$ cat src/rtl/core_pkg.sv
`default_nettype none
// ============================================================================
//  Module   : core_pkg
//  Purpose  : Shared core types and sizing constants for the reorder buffer.
//  Revision : 1.0 - initial release
// ============================================================================
package core_pkg;

   localparam int ROB_ENTRIES  = 16;
   localparam int RETIRE_WIDTH = 2;

   typedef struct packed {
      logic [4:0]  dest_reg;
      logic        wb_en;
      logic [31:0] pc;
      logic        mispred;
      logic        exception;
   } rob_entry_t;

   typedef struct packed {
      logic valid;
      logic ready;
   } rob_status_t;

endpackage
`default_nettype wire

$ cat src/rtl/reorder_buffer.sv
`default_nettype none
// ============================================================================
//  Module   : reorder_buffer
//  Purpose  : Circular in-order retire buffer with multi-wide retire and flush.
//  Revision : 1.0 - initial release
// ============================================================================
module reorder_buffer
   import core_pkg::*;
#(
   parameter int ROB_ENTRIES  = core_pkg::ROB_ENTRIES,
   parameter int RETIRE_WIDTH = core_pkg::RETIRE_WIDTH
) (
   input  logic                                   clk,
   input  logic                                   rst,
   input  logic                                   alloc_valid,
   input  rob_entry_t                             alloc_entry,
   output logic                                   alloc_ready,
   output logic [$clog2(ROB_ENTRIES)-1:0]         alloc_idx,
   input  logic                                   cmpl_valid,
   input  logic [$clog2(ROB_ENTRIES)-1:0]         cmpl_idx,
   input  logic [31:0]                            cmpl_result,
   input  logic                                   cmpl_mispred,
   input  logic                                   cmpl_exception,
   output logic [RETIRE_WIDTH-1:0]                retire_valid,
   output rob_entry_t [RETIRE_WIDTH-1:0]          retire_entry,
   output logic [RETIRE_WIDTH-1:0][31:0]          retire_result,
   output logic                                   flush,
   output logic [31:0]                            flush_pc,
   output logic [$clog2(ROB_ENTRIES):0]           count,
   output logic                                   empty
);

   localparam int            IW      = $clog2(ROB_ENTRIES);
   localparam int            CW      = IW + 1;
   localparam logic [CW-1:0] c_depth = CW'(ROB_ENTRIES);

   logic [IW-1:0] r_head;
   logic [IW-1:0] r_tail;
   logic [CW-1:0] r_count;
   rob_status_t   r_status [ROB_ENTRIES];
   rob_entry_t    r_entry  [ROB_ENTRIES];
   logic [31:0]   r_result [ROB_ENTRIES];

   logic [RETIRE_WIDTH-1:0] w_ret;
   logic [CW-1:0]           w_ret_cnt;
   logic [IW-1:0]           w_slot_idx [RETIRE_WIDTH];
   logic                    w_flush;
   logic                    w_alloc_fire;
   logic                    w_cmpl_fire;

   // Only slot 0 may carry a mispredict/exception, so the flush always
   // coincides with that entry being the oldest one retiring.
   always_comb begin
      logic v_chain;
      logic v_clean;
      w_ret         = '0;
      w_ret_cnt     = '0;
      retire_entry  = '0;
      retire_result = '0;
      v_chain       = !rst;
      for (int i = 0; i < RETIRE_WIDTH; i++) begin
         w_slot_idx[i]    = r_head + IW'(i);
         v_clean          = !r_entry[w_slot_idx[i]].mispred && !r_entry[w_slot_idx[i]].exception;
         w_ret[i]         = v_chain && r_status[w_slot_idx[i]].valid && r_status[w_slot_idx[i]].ready
                            && ((i == 0) || v_clean);
         v_chain          = w_ret[i] && v_clean;
         w_ret_cnt        = w_ret_cnt + CW'(w_ret[i]);
         retire_entry[i]  = r_entry[w_slot_idx[i]];
         retire_result[i] = r_result[w_slot_idx[i]];
      end
      retire_entry[0].wb_en = r_entry[r_head].wb_en && !r_entry[r_head].exception;
   end

   assign w_flush      = w_ret[0] && (r_entry[r_head].mispred || r_entry[r_head].exception);
   assign w_alloc_fire = alloc_valid && alloc_ready && !rst;
   assign w_cmpl_fire  = cmpl_valid && r_status[cmpl_idx].valid && !w_flush;

   assign retire_valid = w_ret;
   assign flush        = w_flush;
   assign flush_pc     = w_flush ? r_entry[r_head].pc : 32'h0;
   assign alloc_ready  = rst || ((r_count < c_depth) && !w_flush);
   assign alloc_idx    = rst ? '0 : r_tail;
   assign count        = rst ? '0 : r_count;
   assign empty        = (count == '0);

   always_ff @(posedge clk) begin
      if (rst || w_flush) begin
         r_head  <= '0;
         r_tail  <= '0;
         r_count <= '0;
         for (int i = 0; i < ROB_ENTRIES; i++) begin
            r_status[i] <= '0;
         end
      end else begin
         if (w_cmpl_fire) begin
            r_status[cmpl_idx].ready <= 1'b1;
         end
         for (int i = 0; i < RETIRE_WIDTH; i++) begin
            if (w_ret[i]) begin
               r_status[w_slot_idx[i]] <= '0;
            end
         end
         if (w_alloc_fire) begin
            r_status[r_tail] <= '{valid: 1'b1, ready: 1'b0};
         end
         r_head  <= r_head + IW'(w_ret_cnt);
         r_tail  <= r_tail + IW'(w_alloc_fire);
         r_count <= r_count + CW'(w_alloc_fire) - w_ret_cnt;
      end
   end

   // Payload is qualified by the status bits, so it carries no reset.
   always_ff @(posedge clk) begin
      if (w_alloc_fire) begin
         r_entry[r_tail] <= alloc_entry;
      end
      if (w_cmpl_fire) begin
         r_result[cmpl_idx]          <= cmpl_result;
         r_entry[cmpl_idx].mispred   <= r_entry[cmpl_idx].mispred   | cmpl_mispred;
         r_entry[cmpl_idx].exception <= r_entry[cmpl_idx].exception | cmpl_exception;
      end
   end

endmodule
`default_nettype wire

$ cat config.mk
export PLATFORM = asap7
export DESIGN_NAME = reorder_buffer
export DESIGN_NICKNAME = d
export VERILOG_FILES = /design/src/rtl/core_pkg.sv /design/src/rtl/reorder_buffer.sv
export SDC_FILE = /design/constraint.sdc
export NUM_CORES = 2
export LEC_CHECK = 0
export BUFFER_PORTS_ARGS = -buffer_cell BUFx2_ASAP7_75t_R
export CAP_MARGIN = 30
export CORE_MARGIN = 1
export CORE_UTILIZATION = 45
export CORNER = BC
export CTS_CLUSTER_DIAMETER = 15
export DETAILED_ROUTE_END_ITERATION = 10
export SETUP_SLACK_MARGIN = 15.0
export SYNTH_ARGS = -nofsm -noshare
export SYNTH_HDL_FRONTEND = slang
export SYNTH_SLANG_ARGS = --single-unit
$ cat constraint.sdc
# times in ps, capacitances in fF
create_clock -name clk -period 600 [get_ports clk]
set_input_delay 30 -clock clk [delete_from_list [all_inputs] [get_ports clk]]
set_output_delay 30 -clock clk [all_outputs]
set_load 5 [all_outputs]
==> metrics.txt <==
status complete, but fails checks; failing checks slew limit, setup timing; async set or reset register ratio after synthesis 0%; PnR worst setup slack -61.2 ps; Core ar. 0.00217 mm^2; layout cell share with drive strength beyond 1 30.5%; RSZ-0062 raised after global routing false; Cell Area, Synth 981 um^2; Synth cell types 41; height of the die 48.7 um; Synth Warn # 1; clk root buf BUFx16f; # rows 172; full die area 0.00237 mm^2; Routed WL 26,300 um; first-pass GRT wire length 38,000 um; Fmax 1.51 GHz; leading register cell type out of synthesis DFFHQNx1; Worst Max-Slew Pin Slew 552 ps; NumNets Final 8,490; vias in the first global route 64.0k; crit start category register; final hold vios 0; Worst slew margin -72.4%; Max-Cap Viols 0; fin. max-slew vios 161; clk sinks 1,197; IO buf count 271; GRT Total Usage 12.7%; TritonCTS clock tree built; LEAKAGE 742 nW; Mapped Avg Cell Area 0.117 um^2; die width 48.7 um; Synth area leaders DFFHQNx1, AO21x1, OA211x2; Ant. Diodes 0; Area growth syn-to-layout 5.04%; Req. time, crit path 570 ps; CTS clk-pin slew, worst paths 14 ps; H-tree depth 3; dpl hpwl 15,300 um; first drt pass iteration count 4; Tcrit/Tclk final 110%; Starting Density 45.3%; post-synthesis sequential area ratio 35.6%; # DRC 0; CP Max Fanout 124; routed vias 74.9k; cell taking the most area after synthesis DFFHQNx1; grt ovf 0; antenna viol nets, final 0; latest clock arrival within the worst-skew pair 83 ps; Seq cells post-synth 1,197; Critical Path AT 631 ps; post-synth top area share 35.6%; Top Ports 272; Final setup viols 40; PD cells 8320 mW/mm^2; Post-Synthesis Cells 8,413; Synth Net Count 8,497; worst min path class input port to register; initial detailed-routing violation count 1,533; post-route minimum period 661 ps; Peak VDD IR 3.47 mV; final clock skew 12.9 ps; leading cell type in the layout, fill and taps excluded AO21x1; total CTS buffers 68; vias per inst 8.43; number of cells on the worst hold path 4; worst reg2reg path depth 11; Setup Slack @ Placement 89.5 ps; critical path class register to output pin; pin count of the biggest net entering global routing 158; wire per inst 2.96 um; worst hold slack 14.3 ps; commonest non-fill, non-tap cells in the layout AO21x1, DFFHQNx1, NAND2x1; Final Wtd Congestion 0.575; Layout fillers 11.1k; Crit. End Element output pin; clk buf depth 3
[state kept, by name, indices dropped and copies added (netlist names)]
register and cells:
r_entry 640, r_result 512, r_status 32, r_count 5, r_head 4, r_tail 4
[what timing repair did]
item                                   in CTS  in global routing
gates resized for setup                     0                  9
hold buffers                              314                  0
endpoints found under the hold margin    1147                  0
setup endpoints to repair                   0                 55
setup buffers                               0                  1
[cell families after synthesis]
| family | share of synthesized area (%) |
|---|---|
| XOR/XNOR | 0.202 |
| AND/OR/NAND/NOR | 24.2 |
| flip-flops | 35.6 |
| AO/OA/AOI/OAI | 31.0 |
| adder cells (fa/ha/maj) | 0.0416 |
| buffers and inverters | 8.98 |
[final cells by class]
type	count	area (um^2)	share of cell area (%)
multi-input cells	5781	544	52.8
flip-flops and latches	1197	349	33.9
repair buffers	720	59.5	5.78
clock buffers	110	35.0	3.40
inverters	638	28.0	2.72
well taps	431	12.6	1.22
clock inverters	12	1.81	0.176
[report_power, final]
group	internal [W]	switching, W
Combinational	0.00101	0.000842
Clock	0.00173	0.00115
Sequential	0.00356	0.000276
Total	0.00630	0.00227
[critical path, stage by stage (launching register included)]
cell	delay (ps)
DFFHQNx3	68
BUFx6f	30
BUFx6f	70
AND2x2	45
AO21x1	21
OA211x2	25
OR3x1	21
INVx1	8
AO21x1	16
AND2x2	17
BUFx2	19
[Yosys cell counts, types with 71 or more instances]
library cell  instances
OA211x2             846
NOR2x1              842
OA21x2              399
BUFx3                71
AO21x1             1716
AND3x1              176
OR3x1               253
AND2x2              425
NAND2x1             959
DFFHQNx1           1197
INVx1               638
BUFx2               713
[per-layer routing]
metal / global-route usage (%) / vias to the layer above / routed length (um)
M2: 30.6 / 41900 / 10400
M6: 0 / 0 / 0
M4: 2.36 / 383 / 2380
M3: 26.8 / 4305 / 12900
M1: - / 28300 / -
M7: 0 / - / 0
M5: 1.96 / 0 / 588
[worst paths after layout]
check / from / to / slack (ps)
min reg2reg: r_status[15][1] / r_status[15][1] / 35
max: r_head[1] / flush_pc[24] / -61
max reg2reg: r_head[0] / r_entry[6][20] / 36
min: alloc_entry[1] / r_entry[10][1] / 14
[metrics by stage]
step                instance area (um^2)  power (W)  instances  utilization, %  TNS [ps]
global placement                     967    0.00573       8443            44.6         0
detailed placement                   969    0.00574       8449            44.7         0
floorplan                            981    0.00544       8413               -         0
finish                              1030    0.00857       8889            47.5     -1101
CTS                                 1030    0.00859       8885            47.5         0
global route                        1030    0.00877       8889            47.5         0
No activity file was read; power rests on OpenSTA's default activity.
